===== src/rtl/rf_wb_pkg.sv =====
`default_nettype none
// ============================================================================
// Module   : rf_wb_pkg
// Purpose  : Shared types and widths for the register-file writeback arbiter.
//            Holds the RF address/data/tag widths, the grant encoding and
//            the queued-write entry record used by the FIFO and the top.
// Ports    : none (package)
// Revision : 1.0 - initial release
// ============================================================================
package rf_wb_pkg;

  localparam int RF_ADDR_W = 5;
  localparam int RF_DATA_W = 32;
  localparam int POS_W     = 4;

  typedef enum logic [1:0] {
    GNT_NONE = 2'd0,
    GNT_CPU  = 2'd1,
    GNT_CGRA = 2'd2
  } grant_e;

  typedef struct packed {
    logic [RF_ADDR_W-1:0] rd;
    logic [RF_DATA_W-1:0] data;
    logic [POS_W-1:0]     pos;
  } wb_entry_t;

endpackage
`default_nettype wire


===== src/rtl/rf_wb_arbiter_fifo.sv =====
`default_nettype none
// ============================================================================
// Module   : wb_fifo
// Purpose  : Circular FIFO for queued CGRA writeback entries. Exposes the
//            per-slot valid vector and rd array so the top can compare
//            decode-stage source addresses against every queued write.
// Ports    : clk_i, reset (async, active-high)
//            i_push/i_entry  - enqueue one entry (ignored when full)
//            i_pop           - dequeue head (ignored when empty)
//            i_flush         - discard all entries; overrides push/pop
//            o_head          - entry at the read pointer
//            o_count         - registered occupancy
//            o_valid, o_rd   - slot-indexed valid flags and destination regs
// Revision : 1.0 - initial release
// ============================================================================
module wb_fifo
  import rf_wb_pkg::*;
#(
  parameter int DEPTH = 4
) (
  input  logic                                 clk_i,
  input  logic                                 reset,
  input  logic                                 i_push,
  input  wb_entry_t                            i_entry,
  input  logic                                 i_pop,
  input  logic                                 i_flush,
  output wb_entry_t                            o_head,
  output logic [$clog2(DEPTH):0]               o_count,
  output logic [DEPTH-1:0]                     o_valid,
  output logic [DEPTH-1:0][RF_ADDR_W-1:0]      o_rd
);

  localparam int AW = $clog2(DEPTH);

  wb_entry_t        r_mem [DEPTH];
  logic [AW-1:0]    r_wr_ptr;
  logic [AW-1:0]    r_rd_ptr;
  logic [AW:0]      r_count;

  logic w_do_push;
  logic w_do_pop;

  assign w_do_push = i_push && (r_count < (AW+1)'(DEPTH)) && !i_flush;
  assign w_do_pop  = i_pop  && (r_count != '0) && !i_flush;

  // Payload storage needs no reset: slots are only read when marked valid.
  always_ff @(posedge clk_i) begin
    if (w_do_push) r_mem[r_wr_ptr] <= i_entry;
  end

  always_ff @(posedge clk_i or posedge reset) begin
    if (reset) begin
      r_wr_ptr <= '0;
      r_rd_ptr <= '0;
      r_count  <= '0;
    end else if (i_flush) begin
      r_wr_ptr <= '0;
      r_rd_ptr <= '0;
      r_count  <= '0;
    end else begin
      if (w_do_push) r_wr_ptr <= r_wr_ptr + AW'(1);
      if (w_do_pop)  r_rd_ptr <= r_rd_ptr + AW'(1);
      case ({w_do_push, w_do_pop})
        2'b10:   r_count <= r_count + (AW+1)'(1);
        2'b01:   r_count <= r_count - (AW+1)'(1);
        default: r_count <= r_count;
      endcase
    end
  end

  assign o_head  = r_mem[r_rd_ptr];
  assign o_count = r_count;

  // A slot is live when its distance from the read pointer (mod DEPTH)
  // is below the occupancy.
  for (genvar i = 0; i < DEPTH; i++) begin : g_slot
    logic [AW-1:0] w_off;
    assign w_off      = AW'(i) - r_rd_ptr;
    assign o_valid[i] = ({1'b0, w_off} < r_count);
    assign o_rd[i]    = r_mem[i].rd;
  end

endmodule
`default_nettype wire


===== src/rtl/rf_wb_arbiter.sv =====
`default_nettype none
// ============================================================================
// Module   : rf_wb_arbiter
// Purpose  : Shares the register file write port between CPU writeback
//            (absolute priority, never stalled) and queued CGRA results.
//            Also flags RAW hazards against queued CGRA writes and raises a
//            starvation request when the queue has been blocked too long.
// Ports    : clk_i, reset (async, active-high)
//            cpu_we_i/rd/data/pos       - CPU writeback
//            cgra_valid_i/ready_o/...   - CGRA result handshake
//            flush_i                    - discard queued CGRA results
//            rs_addr_i, rt_addr_i       - decode sources -> hazard_o
//            starve_o                   - bubble request
//            fifo_count_o               - queue occupancy
//            rf_we_o/rd/data/pos        - registered RF write port
// Revision : 1.0 - initial release
// ============================================================================
module rf_wb_arbiter
  import rf_wb_pkg::*;
#(
  parameter int DEPTH        = 4,
  parameter int STARVE_LIMIT = 8
) (
  input  logic                       clk_i,
  input  logic                       reset,
  input  logic                       cpu_we_i,
  input  logic [RF_ADDR_W-1:0]       cpu_rd_i,
  input  logic [RF_DATA_W-1:0]       cpu_data_i,
  input  logic [POS_W-1:0]           cpu_pos_i,
  input  logic                       cgra_valid_i,
  output logic                       cgra_ready_o,
  input  logic [RF_ADDR_W-1:0]       cgra_rd_i,
  input  logic [RF_DATA_W-1:0]       cgra_data_i,
  input  logic [POS_W-1:0]           cgra_pos_i,
  input  logic                       flush_i,
  input  logic [RF_ADDR_W-1:0]       rs_addr_i,
  input  logic [RF_ADDR_W-1:0]       rt_addr_i,
  output logic                       hazard_o,
  output logic                       starve_o,
  output logic [$clog2(DEPTH):0]     fifo_count_o,
  output logic                       rf_we_o,
  output logic [RF_ADDR_W-1:0]       rf_rd_o,
  output logic [RF_DATA_W-1:0]       rf_data_o,
  output logic [POS_W-1:0]           rf_pos_o
);

  localparam int AW = $clog2(DEPTH);
  localparam int SW = $clog2(STARVE_LIMIT + 1);

  wb_entry_t                        w_head;
  wb_entry_t                        w_in_entry;
  logic [AW:0]                      w_count;
  logic [DEPTH-1:0]                 w_valid;
  logic [DEPTH-1:0][RF_ADDR_W-1:0]  w_rd;
  logic                             w_empty;
  logic                             w_push;
  logic                             w_pop;
  logic                             w_hazard;
  grant_e                           w_grant;

  logic [SW-1:0]                    r_starve_cnt;
  logic                             r_we;
  wb_entry_t                        r_out;

  assign w_empty      = (w_count == '0);
  assign cgra_ready_o = (w_count < (AW+1)'(DEPTH));
  assign w_in_entry   = '{rd: cgra_rd_i, data: cgra_data_i, pos: cgra_pos_i};

  // x0 results complete the handshake but are never queued.
  assign w_push = cgra_valid_i && cgra_ready_o && (cgra_rd_i != '0);

  always_comb begin
    w_grant = GNT_NONE;
    if (cpu_we_i && (cpu_rd_i != '0))
      w_grant = GNT_CPU;
    else if (!w_empty && !flush_i)
      w_grant = GNT_CGRA;
  end

  assign w_pop = (w_grant == GNT_CGRA);

  wb_fifo #(.DEPTH(DEPTH)) u_fifo (
    .clk_i   (clk_i),
    .reset   (reset),
    .i_push  (w_push),
    .i_entry (w_in_entry),
    .i_pop   (w_pop),
    .i_flush (flush_i),
    .o_head  (w_head),
    .o_count (w_count),
    .o_valid (w_valid),
    .o_rd    (w_rd)
  );

  // Output register: on an idle cycle only the strobe drops; address,
  // data and tag keep their last value.
  always_ff @(posedge clk_i or posedge reset) begin
    if (reset) begin
      r_we  <= 1'b0;
      r_out <= '0;
    end else begin
      case (w_grant)
        GNT_CPU: begin
          r_we  <= 1'b1;
          r_out <= '{rd: cpu_rd_i, data: cpu_data_i, pos: cpu_pos_i};
        end
        GNT_CGRA: begin
          r_we  <= 1'b1;
          r_out <= w_head;
        end
        default: r_we <= 1'b0;
      endcase
    end
  end

  // Counts CPU-won cycles that left a non-empty queue waiting.
  always_ff @(posedge clk_i or posedge reset) begin
    if (reset) begin
      r_starve_cnt <= '0;
    end else if (flush_i || w_pop || w_empty) begin
      r_starve_cnt <= '0;
    end else if ((w_grant == GNT_CPU) && (r_starve_cnt != SW'(STARVE_LIMIT))) begin
      r_starve_cnt <= r_starve_cnt + SW'(1);
    end
  end

  // Head entry still counts while being popped: its write is not yet
  // visible in the register file this cycle.
  always_comb begin
    w_hazard = 1'b0;
    for (int i = 0; i < DEPTH; i++) begin
      if (w_valid[i] &&
          (((rs_addr_i != '0) && (w_rd[i] == rs_addr_i)) ||
           ((rt_addr_i != '0) && (w_rd[i] == rt_addr_i))))
        w_hazard = 1'b1;
    end
  end

  assign hazard_o     = w_hazard;
  assign starve_o     = (r_starve_cnt == SW'(STARVE_LIMIT));
  assign fifo_count_o = w_count;
  assign rf_we_o      = r_we;
  assign rf_rd_o      = r_out.rd;
  assign rf_data_o    = r_out.data;
  assign rf_pos_o     = r_out.pos;

endmodule
`default_nettype wire


===== config.mk =====
export PLATFORM = asap7
export DESIGN_NAME = rf_wb_arbiter
export DESIGN_NICKNAME = d
export VERILOG_FILES = /design/src/rtl/rf_wb_pkg.sv /design/src/rtl/rf_wb_arbiter_fifo.sv /design/src/rtl/rf_wb_arbiter.sv
export SDC_FILE = /design/constraint.sdc
export NUM_CORES = 1
export LEC_CHECK = 0
export BUFFER_PORTS_ARGS = -buffer_cell BUFx4_ASAP7_75t_R
export CORE_AREA = 1 1 21.6 26.9
export CORNER = BC
export DETAILED_ROUTE_END_ITERATION = 6
export DIE_AREA = 0 0 22.6 27.9
export GPL_ROUTABILITY_DRIVEN = 0
export GPL_TIMING_DRIVEN = 0
export PLACE_DENSITY = 0.56
export SLEW_MARGIN = 10
export SYNTH_ARGS = -nofsm -noshare
export SYNTH_HDL_FRONTEND = slang
export SYNTH_SLANG_ARGS = --single-unit

===== constraint.sdc =====
# times in ps, capacitances in fF
create_clock -name clk_i -period 240 [get_ports clk_i]
set_input_delay 48 -clock clk_i [delete_from_list [all_inputs] [get_ports clk_i]]
set_output_delay 48 -clock clk_i [all_outputs]
set_load 3 [all_outputs]

### Word level (Yosys, flattened, before mapping)

Memory sizes are Yosys's and may differ from the RTL's.
Cells that the tools add are included.

* flip-flop bits (word level): 53
* RAM bits: 164
* bits of input ports: 97
* output and inout bits: 48
* logic and storage cells: 96
* memories kept: 1

* $add $sub $neg: 9
* $lt $le $gt $ge: 5
* equality and inequality tests: 14
* multiplexer cells: 18
* reductions and logical operators: 41

Memory list
* u_fifo.r_mem: words 4, width 41, rd ports 5, clocked after Yosys merged registers in 0, write ports 1, RTL line rf_wb_arbiter_fifo.sv:35 `wb_entry_t r_mem [DEPTH];`

Operators with widths (number)
* case mux 41 bit (2 select lines): 1
* == test 5 bit: 8
* logical AND 1 bit: 21
* nonzero test 5 bit: 4
* less-than comparator 2 x 3 -> 1 bit: 4
* 2-to-1 mux 2 bit: 6
* 2-to-1 mux 4 bit: 2
* nonzero test 2 bit: 4
* 2-to-1 mux 1 bit: 7
* logical OR 1 bit: 6
* case mux 3 bit (2 select lines): 1
* nonzero test 3 bit: 2
* adder 2 x 1 -> 2 bit, second input constant: 2
* adder 4 x 1 -> 4 bit, second input constant: 1
* == test 2 x 1 -> 1 bit, second input constant: 2
* == test 2 bit, second input constant: 2
* == test 4 bit, second input constant: 1
* != test 4 bit, second input constant: 1
* subtractor 1 x 2 -> 2 bit, first input constant: 2
* subtractor 2 bit, first input constant: 2
* adder 3 x 1 -> 3 bit, second input constant: 1
* logical NOT 3 bit: 1
* less-than comparator 3 bit, second input constant: 1
* 2-to-1 mux 3 bit: 1
* 3 further kinds: 4

### Logic depth before layout (Yosys ltp)

Gate-level depths: netlist of run 1.

* word-level depth: 11
* depth in mapped cells: 8
* gate-level depth less buffers: 5

### Cells and area by module

From an unflattened synthesis of run 1, not the netlist that was laid out.

* cells, all modules: 1234
* area, all modules: 167.043 µm²

By module, submodules not included
* wb_fifo: times used 1, cells an instance 910, area each 121.408 µm², sequential area each 50.476 µm²
* rf_wb_arbiter: times used 1, cells an instance 324, area each 45.635 µm², sequential area each 17.438 µm²

### Worst setup path before layout of run 1

No wires, ideal clock.

* path kind: register to output
* start: register u_fifo.r_rd_ptr[0]
* end: output hazard_o
* arrival time: 183.8 ps
* required time: 192.0 ps
* slack: 8.2 ps
* stages on the path, launching flop included: 9
* path buffers: 3
* path through: DFFASRHQNx1 -> BUFx6f -> BUFx6f -> BUFx12f -> AO21x1 -> NAND2x1 -> OA211x2 -> OA22x2 -> OR4x1

* cells in the longest elaborated chain, start to end: 7
* elaborated cells on any way between the ends: 16
* classes of those cells: 4 x add/sub; 4 x order compare; 4 x mux; 4 x reduce/logical

Ends and longest elaborated chain
* from (decl): RTL line rf_wb_arbiter_fifo.sv:37 `logic [AW-1:0] r_rd_ptr;`
* from (signal assigned): RTL line rf_wb_arbiter_fifo.sv:62 `if (w_do_pop) r_rd_ptr <= r_rd_ptr + AW'(1);`
* subtractor 1 x 2 -> 2 bit: RTL line rf_wb_arbiter_fifo.sv:78 `assign w_off = AW'(i) - r_rd_ptr;`
* less-than comparator 2 x 3 -> 1 bit: RTL line rf_wb_arbiter_fifo.sv:79 `assign o_valid[i] = ({1'b0, w_off} < r_count);`
* logical AND 1 bit: RTL line rf_wb_arbiter.sv:132 `if (w_valid[i] &&`
* 2-to-1 mux 1 bit (3 in series): RTL line rf_wb_arbiter.sv:132
* 2-to-1 mux 1 bit (*): RTL line rf_wb_arbiter.sv:132
* to (decl): RTL line rf_wb_arbiter.sv:38 `output logic hazard_o,`

Every way passes the cells marked *; elsewhere a longest branch is shown, timed or not.

### Final worst setup path of run 1

Same ends and word-level chain as after synthesis.

==> impl_metrics.csv, run 1 <==
group,metric,value,unit
drt,wl_per_cell,2.62,µm
final_layout,final_cell_mix,"AO21x1, NOR2x1, DFFHQNx1",
sta,layout_setup_ws,-50.4,ps
final_layout,area_delta_synth_final,17.8,%
sta,drv_slew,0,
cts,cts_root_buf,"BUFx8",
power,p_leak,112,nW
setup_path,critPathLaunchType,"flop",
floorplanning,die_area,631,µm²
cts,clk_latency,62,ps
sta,fin_crit,290,ps
floorplanning,dieWidth,22.6,µm
global_routing,grt_start_max_net_pins,28,
floorplanning,start_util,29.6,%
setup_path,required,192,ps
setup_path,path_delay_family,"compound AO/OA/AOI/OAI gates",
setup_path,worst-path-max-fanout,4,
sta,whs,2.03,ps
global_routing,grt-ovfl-total,0,
floorplanning,core,528,µm²
final_layout,nets,1493,
synthesis,synth_seq_cells,217,
sta,setup_viol,1,
sta,max_slew.worst_pin.slew,107,ps
synthesis,ys.warnings.count,1,
cts,clkTransAtPathRegs,19,ps
sta,final_hold_viol_count,0,
cts,clock_path_buffers,3,
power,p_comb_share,35.7,%
synthesis,synth.avg_cell_area,0.133,µm²
sta,rsz0062_at_grt,"yes",
power,total_power,0.00517,W
setup_path,cp_slowest_cell,"DFFASRHQNx1",
final_layout,fillers,2609,
outcome,violations,"setup timing",
run,drv_cap,0,
drt,final_antenna_net_count,0,
final_layout,diodes,0,
drt,wl,4170,µm
drt,drtIter0Drc,217,
global_routing,grt_pass1_vias,10400,
power,p_clk_share,18.8,%
cts,htreeDepth,1,
power,p_int,0.00358,W
cts,clock_sinks,217,
sta,max_freq,3.44,GHz
sta,slew_headroom,66.5,%
power,vdd_drop_max,7150,µV
floorplanning,rows,95,
power,p_seq_share,45.5,%
cts,cts_tree,"done",
synthesis,syn_inst,1177,
global_routing,grt_pass1_wl,6080,µm
cts,cts_buffers,13,
synthesis,synth-seq-area-share,43.4,%
setup_path,cp_cell_sequence,"BUFx6f -> BUFx12f -> AO21x2 -> NAND2x1 -> OA211x2 -> OA22x2 -> OR4x1 -> BUFx4f",
drt,num_vias,11300,
placed_design,place_hpwl,3000,µm
sta,fin_crit_sh,121,%
drt,firstDrtPassIters,4,
sta,skew,5.01,ps
synthesis,yosysUniqueCellTypes,31,
final_layout,regArea,67.9,µm²
setup_path,slowest_delay,43,ps
floorplanning,die_y,27.9,µm
placed_design,io_buffers,142,
power,p_sw_share,30.8,%
floorplanning,io_pins,145,
synthesis,synthesis.area,156,µm²
setup_path,worstSetupPathType,"reg -> out",
final_layout,multi_input_area,72.4,µm²
setup_path,cp.arrival,242,ps
hold_path,min_path_type,"in -> reg",
power,p_per_area,28100,mW/mm²
setup_path,crit_buf_inv,3,
setup_path,endpoint_kind,"output port",
final_layout,drive_above_1_share,31.7,%
drt,drcViolationCount,0,
outcome,outcome,"finished, violations left",
drt,avgViaCountPerCell,7.07,
final_layout,final_common_cell,"AO21x1",
power,switchingPower,0.00160,W
global_routing,grt_use_total,7.82,%
-- final timing paths --
kind	endpoint	slack, ps	from	depth (start not counted)
max	hazard_o	-50	u_fifo.r_rd_ptr[0]	8
min	rf_data_o[3]	2	cpu_data_i[3]	2
max reg2reg	rf_data_o[25]	7	u_fifo.r_rd_ptr[0]	9
min reg2reg	u_fifo.r_mem[1][27]	48	u_fifo.r_mem[1][27]	2
max in group asynchronous	rf_rd_o[1]	157	reset	3
min in group asynchronous	rf_data_o[17]	12	reset	2
-- kinds of logic after synthesis --
group	synth area share, %
AND/OR/NAND/NOR	19.9
AO/OA/AOI/OAI	21.7
buffers and inverters	10.3
flip-flops	43.4
XOR/XNOR	4.51
adder cells (fa/ha/maj)	0.168
other	0.0280
-- layout make-up --
type / count / share of cell area [%]
Buffer: 84 / 5.48
Sequential cell: 217 / 36.8
Multi-Input combinational cell: 737 / 39.3
Clock inverter: 3 / 0.158
Tap cell: 190 / 3.01
Tie cell: 53 / 1.26
Clock buffer: 18 / 2.25
Timing Repair Buffer: 153 / 8.47
Inverter: 137 / 3.27
-- cells in the mapped netlist --
cell / n / area (µm²)
AO21x1: 207 / 18.1
NOR2x1: 165 / 14.4
DFFHQNx1: 164 / 47.8
INVx1: 137 / 5.99
OA211x2: 123 / 14.3
NAND2x1: 93 / 8.14
DFFASRHQNx1: 53 / 20.1
BUFx2: 45 / 3.28
OR3x1: 43 / 3.76
XOR2x2: 41 / 6.58
BUFx12f: 17 / 4.46
BUFx3: 17 / 1.49
AND4x1: 15 / 1.53
AND3x1: 12 / 1.05
BUFx6f: 6 / 0.875
OR4x1: 6 / 0.612
OR5x1: 6 / 0.700
AND2x2: 5 / 0.437
OA21x2: 5 / 0.510
XNOR2x2: 3 / 0.481
AO32x1: 2 / 0.233
MAJx2: 2 / 0.262
OAI21x1: 2 / 0.233
AND3x2: 1 / 0.102
AND5x1: 1 / 0.117
AO31x2: 1 / 0.233
AOI21x1: 1 / 0.117
NAND3x1: 1 / 0.160
OA22x2: 1 / 0.146
OR2x2: 1 / 0.0875
TIEHIx1: 1 / 0.0437
-- per-stage QoR --
stage | instances | util (%) | worst slack (ps) | TNS (ps) | instance area (µm²)
final | 1592 | 34.9 | -50.4 | -50.4 | 184
after floorplan | 1229 | - | 8.16 | 0 | 159
after detailed placement | 1562 | 33.9 | -15.1 | -15.1 | 179
after CTS | 1586 | 34.8 | -54.5 | -54.5 | 184
after global routing | 1592 | 34.9 | -58.1 | -58.1 | 184
after global placement | 1561 | 33.9 | -14.8 | -14.8 | 179
-- worst reg2reg max path, delay by kind of cell (launching register included) --
family,cells,stage delay [ps]
buffers and inverters,4,78
AOI/OAI and AO/OA,3,69
DFF,1,43
and+or+nand+nor,2,38
-- sequential cells by signal, indices dropped and copies added (netlist names) --
register and flops:
rf_rd_o 5, rf_pos_o 4, u_fifo.r_wr_ptr 2, r_starve_cnt 4, u_fifo.o_count 3, rf_data_o 32
u_fifo.r_mem 164, rf_we_o 1, u_fifo.r_rd_ptr 2
-- power by group through the flow --
| stage | clock network, W | logic (W) | registers (W) |
|---|---|---|---|
| global route | 0.00102 | 0.00193 | 0.00238 |
| detailed placement | 0 | 0.00183 | 0.00240 |
| finish | 0.000971 | 0.00185 | 0.00236 |
| floorplan | 0 | 0.00153 | 0.00235 |
| CTS | 0.000986 | 0.00184 | 0.00236 |
| global placement | 0 | 0.00182 | 0.00239 |
-- per-layer routing --
metal  vias to the layer above  wire length [µm]  track usage [%]
M2                        6268              1680             18.0
M1                        4290                 -                -
M6                           0                 0                0
M5                           0               174             2.26
M3                         591              2020             16.2
M4                         107               297             1.46
M7                           -                 0                0
-- repair_timing --
action	CTS	global route
setup buffers	4	0
endpoints found under the setup margin	1	13
hold buffers	0	6
gates resized for setup	5	9
pin swaps	2	1
hold endpoints to repair	0	6
Power figures use the tool's default switching activity.
==> run 2: changes to the inputs <==
--- a/config.mk
+++ b/config.mk
@@ -12,7 +12,7 @@
 export DIE_AREA = 0 0 22.6 27.9
 export GPL_ROUTABILITY_DRIVEN = 0
 export GPL_TIMING_DRIVEN = 0
-export PLACE_DENSITY = 0.56
+export PLACE_DENSITY = 0.58
 export SLEW_MARGIN = 10
 export SYNTH_ARGS = -nofsm -noshare
 export SYNTH_HDL_FRONTEND = slang
==> constraint.sdc (replaced) <==
# times in ps, capacitances in fF
create_clock -name clk_i -period 246 [get_ports clk_i]
set_input_delay 49.2 -clock clk_i [delete_from_list [all_inputs] [get_ports clk_i]]
set_output_delay 49.2 -clock clk_i [all_outputs]
set_load 3 [all_outputs]
==> run 2 against run 1 <==
The flow still finishes with violations (setup timing). Non-clock buffer count decreased by 2. Clock skew rose by 0.29 ps. Via count decreased by 1.0%. Final cell count decreased by 0.13%. Global-route usage fell by 0.18 points. Hold slack better by 1.3 ps. Combinational power is 3% lower. Worst setup slack improved by 4.2 ps.
==> impl_metrics.csv, run 2 (synthesized netlist as in run 1, its figures left out) <==
group,metric,value,unit
outcome,outcome,"finished, violations left",
outcome,violations,"setup timing",
drt,firstDrtPassIters,4,
final_layout,nets,1491,
run,drv_cap,0,
sta,max_slew.worst_pin.slew,111,ps
cts,clkTransAtPathRegs,17,ps
global_routing,grt_use_total,7.64,%
power,p_int,0.00359,W
power,p_comb_share,34.7,%
final_layout,fin_cells,1590,
cts,clock_sinks,217,
sta,slew_headroom,65.4,%
floorplanning,dieWidth,22.6,µm
cts,cts_buffers,13,
final_layout,largest_register_ff_count,164,
final_layout,final_common_cell,"AO21x1",
final_layout,multi_input_area,72.4,µm²
setup_path,endpoint_kind,"output port",
global_routing,grt_use_m4,1.59,%
setup_path,worstSetupPathType,"reg -> out",
power,p_seq_share,44.5,%
power,vdd_drop_max,6960,µV
hold_path,min_path_type,"in -> reg",
sta,layout_setup_ws,-46.2,ps
final_layout,diodes,0,
floorplanning,start_util,29.6,%
global_routing,grt_pass1_vias,10400,
sta,max_freq,3.42,GHz
global_routing,grt_pass1_wl,5980,µm
cts,cts_root_buf,"BUFx8",
final_layout,drive_above_1_share,31.6,%
global_routing,grtUsagem3,15.9,%
cts,clk_latency,63,ps
global_routing,grt-ovfl-total,0,
sta,fin_crit_sh,119,%
final_layout,regMostFlops,"u_fifo.r_mem",
cts,cts_tree,"done",
floorplanning,die_area,631,µm²
drt,wl_m2,1640,µm
floorplanning,io_pins,145,
drt,drtIter0Drc,215,
final_layout,area_delta_synth_final,18.4,%
sta,setup_viol,1,
sta,rsz0062_at_grt,"yes",
placed_design,dpl.cell_count,1562,
drt,avgViaCountPerCell,7.01,
drt,wl_m3,1960,µm
floorplanning,rows,95,
drt,num_vias,11100,
drt,final_antenna_net_count,0,
floorplanning,core,528,µm²
power,switchingPower,0.00158,W
setup_path,cp.arrival,243,ps
setup_path,critPathLaunchType,"flop",
sta,skew,5.30,ps
setup_path,required,197,ps
power,p_leak,113,nW
sta,tns,-46.2,ps
cts,htreeDepth,1,
drt,m4WireLength,275,µm
sta,final_hold_viol_count,0,
drt,wl,4050,µm
cts,clock_path_buffers,3,
setup_path,worst-path-max-fanout,4,
placed_design,io_buffers,142,
power,p_clk_share,20.8,%
global_routing,grt_start_max_net_pins,30,
global_routing,busiest_layer,"M2",
sta,drv_slew,0,
final_layout,fillers,2507,
global_routing,grtUsagem2,17.4,%
floorplanning,die_y,27.9,µm
drt,drcViolationCount,0,
power,p_sw_share,30.5,%
placed_design,place_hpwl,2970,µm
sta,fin_crit,292,ps
drt,wl_per_cell,2.55,µm
final_layout,regArea,67.9,µm²
final_layout,final_cell_mix,"AO21x1, NOR2x1, DFFHQNx1",
power,total_power,0.00516,W
power,p_per_area,27900,mW/mm²
run 2: cell types whose count changed in the layout (fill, tap and decap cells not counted), sizes merged:
cell     change
BUF          -3
CKINVDC      +1
run 2: worst max-delay path: stages (launching register included):
cell and delay, ps:
DFFASRHQNx1 43, BUFx6f 16, BUFx12f 12, AO21x2 17
NAND2x1 6, OA211x2 26, OA22x2 18, OR4x1 25
BUFx4f 16
run 2: area by class of cell:
type / count / area share, %
inverters: 137 / 3.25
clock inverters: 4 / 0.362
repair buffers: 152 / 8.40
multi-input cells: 737 / 39.1
tie cells: 53 / 1.25
plain buffers: 83 / 5.39
flip-flops and latches: 217 / 36.7
clock buffers: 17 / 2.59
well taps: 190 / 2.99
run 2: layer usage:
layer | share of wire, % | up-vias
M3 | 48 | 537
M2 | 40 | 6210
M5 | 4.6 | 0
M7 | 0 | -
M1 | - | 4286
M6 | 0 | 0
M4 | 6.8 | 108
run 2: power by group through the flow:
stage	Sequential (W)	Clock (W)	Combinational, W
after global routing	0.00232	0.00112	0.00188
after detailed placement	0.00234	0	0.00178
after CTS	0.00230	0.00108	0.00179
final	0.00230	0.00107	0.00179
after global placement	0.00233	0	0.00177
after floorplan	0.00230	0	0.00149
run 2: stage by stage:
step	instance area (µm²)	util, %	setup WS [ps]	hold WS (ps)
6_report	185	35.1	-46.2	3.35
5_1_grt	185	35.1	-53.2	0.208
4_1_cts	185	35.0	-49.2	0.430
3_5_place_dp	179	33.9	-10.2	47.1
3_3_place_gp	179	33.9	-11.1	46.7
2_1_floorplan	159	-	13.0	44.9
run 2: final timing paths:
kind | slack (ps) | start | cells past startpoint | end
max | -46 | u_fifo.r_rd_ptr[0] | 8 | hazard_o
min | 3 | cpu_pos_i[0] | 2 | rf_pos_o[0]
max reg2reg | 6 | u_fifo.r_rd_ptr[0] | 9 | rf_rd_o[0]
min reg2reg | 48 | u_fifo.r_mem[1][27] | 2 | u_fifo.r_mem[1][27]
max in group asynchronous | 161 | reset | 3 | rf_pos_o[2]
min in group asynchronous | 14 | reset | 2 | rf_data_o[17]
run 2: repair_timing:
item,4_1_cts,5_1_grt
setup buffers,5,0
hold buffers,0,4
pin swaps,2,0
resized for setup,5,2
setup endpoints to repair,1,1
hold endpoints to repair,0,4
==> run 3: changes to the inputs <==
==> constraint.sdc (replaced) <==
# times in ps, capacitances in fF
create_clock -name clk_i -period 246 [get_ports clk_i]
set_input_delay 12.3 -clock clk_i [delete_from_list [all_inputs] [get_ports clk_i]]
set_output_delay 12.3 -clock clk_i [all_outputs]
set_load 3 [all_outputs]
==> run 3 against run 2 <==
The flow still finishes with violations (setup timing). Clock power barely moved. First-iteration DRC count rose by 4.2%. Critical path depth did not move. Non-clock buffer count is 306 higher. Via count up 11%. Die area unchanged. Global-route usage is 0.49 points higher. Sequential share of layout area shrank 4.0 points. Maximum frequency grew 15%. Final area rose by 12%. Hold slack lost 0.36 ps. Largest power group unchanged. Highest routed layer unchanged.
==> impl_metrics.csv, run 3 (synthesized netlist as in run 1, its figures left out) <==
group,metric,value,unit
outcome,outcome,"finished, violations left",
outcome,violations,"setup timing",
power,vdd_drop_max,7250,µV
final_layout,final_cell_mix,"BUFx2, AO21x1, NOR2x1",
setup_path,worstRegToRegCells,10,
floorplanning,dieWidth,22.6,µm
drt,drtIter0Drc,224,
run,drv_cap,0,
cts,cts_root_buf,"BUFx8",
sta,final_hold_viol_count,0,
placed_design,io_buffers,142,
cts,clkTransAtPathRegs,15,ps
power,p_per_area,25900,mW/mm²
final_layout,drive_above_1_share,43.8,%
cts,clock_sinks,217,
floorplanning,die_area,631,µm²
placed_design,place_area,179,µm²
global_routing,grt-ovfl-total,0,
setup_path,worstSetupPathType,"reg -> out",
floorplanning,start_util,29.6,%
final_layout,largest_register_ff_count,164,
cts,clk_latency,62,ps
setup_path,path_delay_family,"compound AO/OA/AOI/OAI gates",
drt,avgViaCountPerCell,6.54,
drt,wl,4290,µm
cts,cts_tree,"done",
setup_path,reg2reg_from,"u_fifo.r_rd_ptr[0]",
setup_path,slowest_delay,43,ps
drt,firstDrtPassIters,4,
drt,final_antenna_net_count,0,
setup_path,worst-path-max-fanout,4,
setup_path,cp_cell_sequence,"BUFx6f -> BUFx12f -> AO21x2 -> NAND2x1 -> OA211x2 -> OA22x2 -> OR4x1 -> BUFx4f",
setup_path,crit_buf_inv,3,
cts,htreeDepth,1,
drt,num_vias,12400,
sta,setup_viol,1,
floorplanning,core,528,µm²
final_layout,final_area,208,µm²
setup_path,cp_slowest_cell,"DFFASRHQNx1",
final_layout,final_core_util,39.3,%
global_routing,grt_pass1_wl,6460,µm
setup_path,endpoint_kind,"output port",
setup_path,critPathLaunchType,"flop",
placed_design,place_hpwl,2970,µm
setup_path,r2r_setup_slack,6,ps
final_layout,diodes,0,
sta,drv_slew,0,
setup_path,required,234,ps
global_routing,grt_use_total,8.13,%
sta,fin_crit,255,ps
global_routing,grt_pass1_vias,12000,
power,p_leak,126,nW
final_layout,final_common_cell,"BUFx2",
global_routing,grt_start_max_net_pins,30,
floorplanning,die_y,27.9,µm
floorplanning,rows,95,
drt,wl_per_cell,2.26,µm
drt,drcViolationCount,0,
sta,max_freq,3.92,GHz
final_layout,area_delta_synth_final,32.7,%
sta,slew_headroom,65.2,%
final_layout,regMostFlops,"u_fifo.r_mem",
sta,tns,-9.12,ps
setup_path,cp.arrival,243,ps
sta,layout_setup_ws,-9.12,ps
hold_path,min_path_type,"in -> async",
sta,skew,5.23,ps
final_layout,nets,1797,
sta,max_slew.worst_pin.slew,111,ps
setup_path,r2r_end,"rf_data_o[24]",
cts,cts_buffers,13,
cts,clock_path_buffers,3,
sta,rsz0062_at_grt,"yes",
sta,fin_crit_sh,104,%
floorplanning,io_pins,145,
==> run 3: cell types whose count changed in the layout (fill, tap and decap cells not counted) <==
cell and change:
BUFx2 +299, BUFx3 +7
==> run 3: worst reg2reg max path: stages (launching register included) <==
cell	delay, ps
DFFASRHQNx1	43
BUFx6f	16
BUFx3	15
BUFx3	18
BUFx3	25
NAND2x1	15
OA211x2	26
OR3x1	22
OA211x2	26
AO21x1	16
BUFx2	14
==> run 3: area by class of cell <==
cell class,count,area (µm²)
fill,2623,320
buffer,83,10.1
inverter,137,6.02
tap,190,5.54
sequential,217,67.9
timing repair buffer,458,37.9
tie,53,2.32
clock inverter,4,0.671
multi-input combinational,737,72.4
clock buffer,17,4.80
==> run 3: worst max path at each step <==
| stage | from | endpoint | cells past startpoint |
|---|---|---|---|
| 2_1_floorplan | u_fifo.o_count[2] | u_fifo.r_mem[1][27] | 6 |
| 4_1_cts | u_fifo.r_rd_ptr[0] | hazard_o | 8 |
| 3_5_place_dp | u_fifo.r_rd_ptr[0] | hazard_o | 9 |
| 6_report | u_fifo.r_rd_ptr[0] | hazard_o | 8 |
| 5_1_grt | u_fifo.r_rd_ptr[0] | hazard_o | 8 |
| 3_3_place_gp | u_fifo.r_rd_ptr[0] | hazard_o | 9 |
==> run 3: timing repair <==
action,4_1_cts,5_1_grt
resized for setup,5,9
pin swaps,2,0
endpoints found under the setup margin,1,22
hold buffers,308,2
hold endpoints to repair,238,2
setup buffers,5,0
==> run 3: metrics by stage <==
step / instances / setup WS (ps) / hold slack, ps / power (W)
finish: 1896 / -9.12 / 3.00 / 0.00538
global route: 1896 / -16.3 / 0.716 / 0.00554
CTS: 1894 / -12.3 / 0.0394 / 0.00538
detailed placement: 1562 / 26.9 / 32.8 / 0.00412
global placement: 1561 / 26.9 / 32.6 / 0.00410
floorplan: 1229 / 44.6 / 13.9 / 0.00379
==> run 3: power breakdown <==
part	internal (W)	total, W	leakage (nW)	switching (W)
sequential	0.00195	0.00230	30.7	0.000350
combinational	0.00123	0.00201	90.4	0.000777
clock	0.000566	0.00107	5.19	0.000507
total	0.00374	0.00538	126	0.00163
==> run 3: metal layers <==
layer,vias to the layer above,track usage (%),part of all wire [%],routed length [µm]
M1,4898,-,-,-
M7,-,0,0,0
M4,108,1.36,6.3,272
M6,0,0,0,0
M2,6807,18.1,39,1680
M3,596,18.1,52,2220
M5,0,1.56,2.7,117
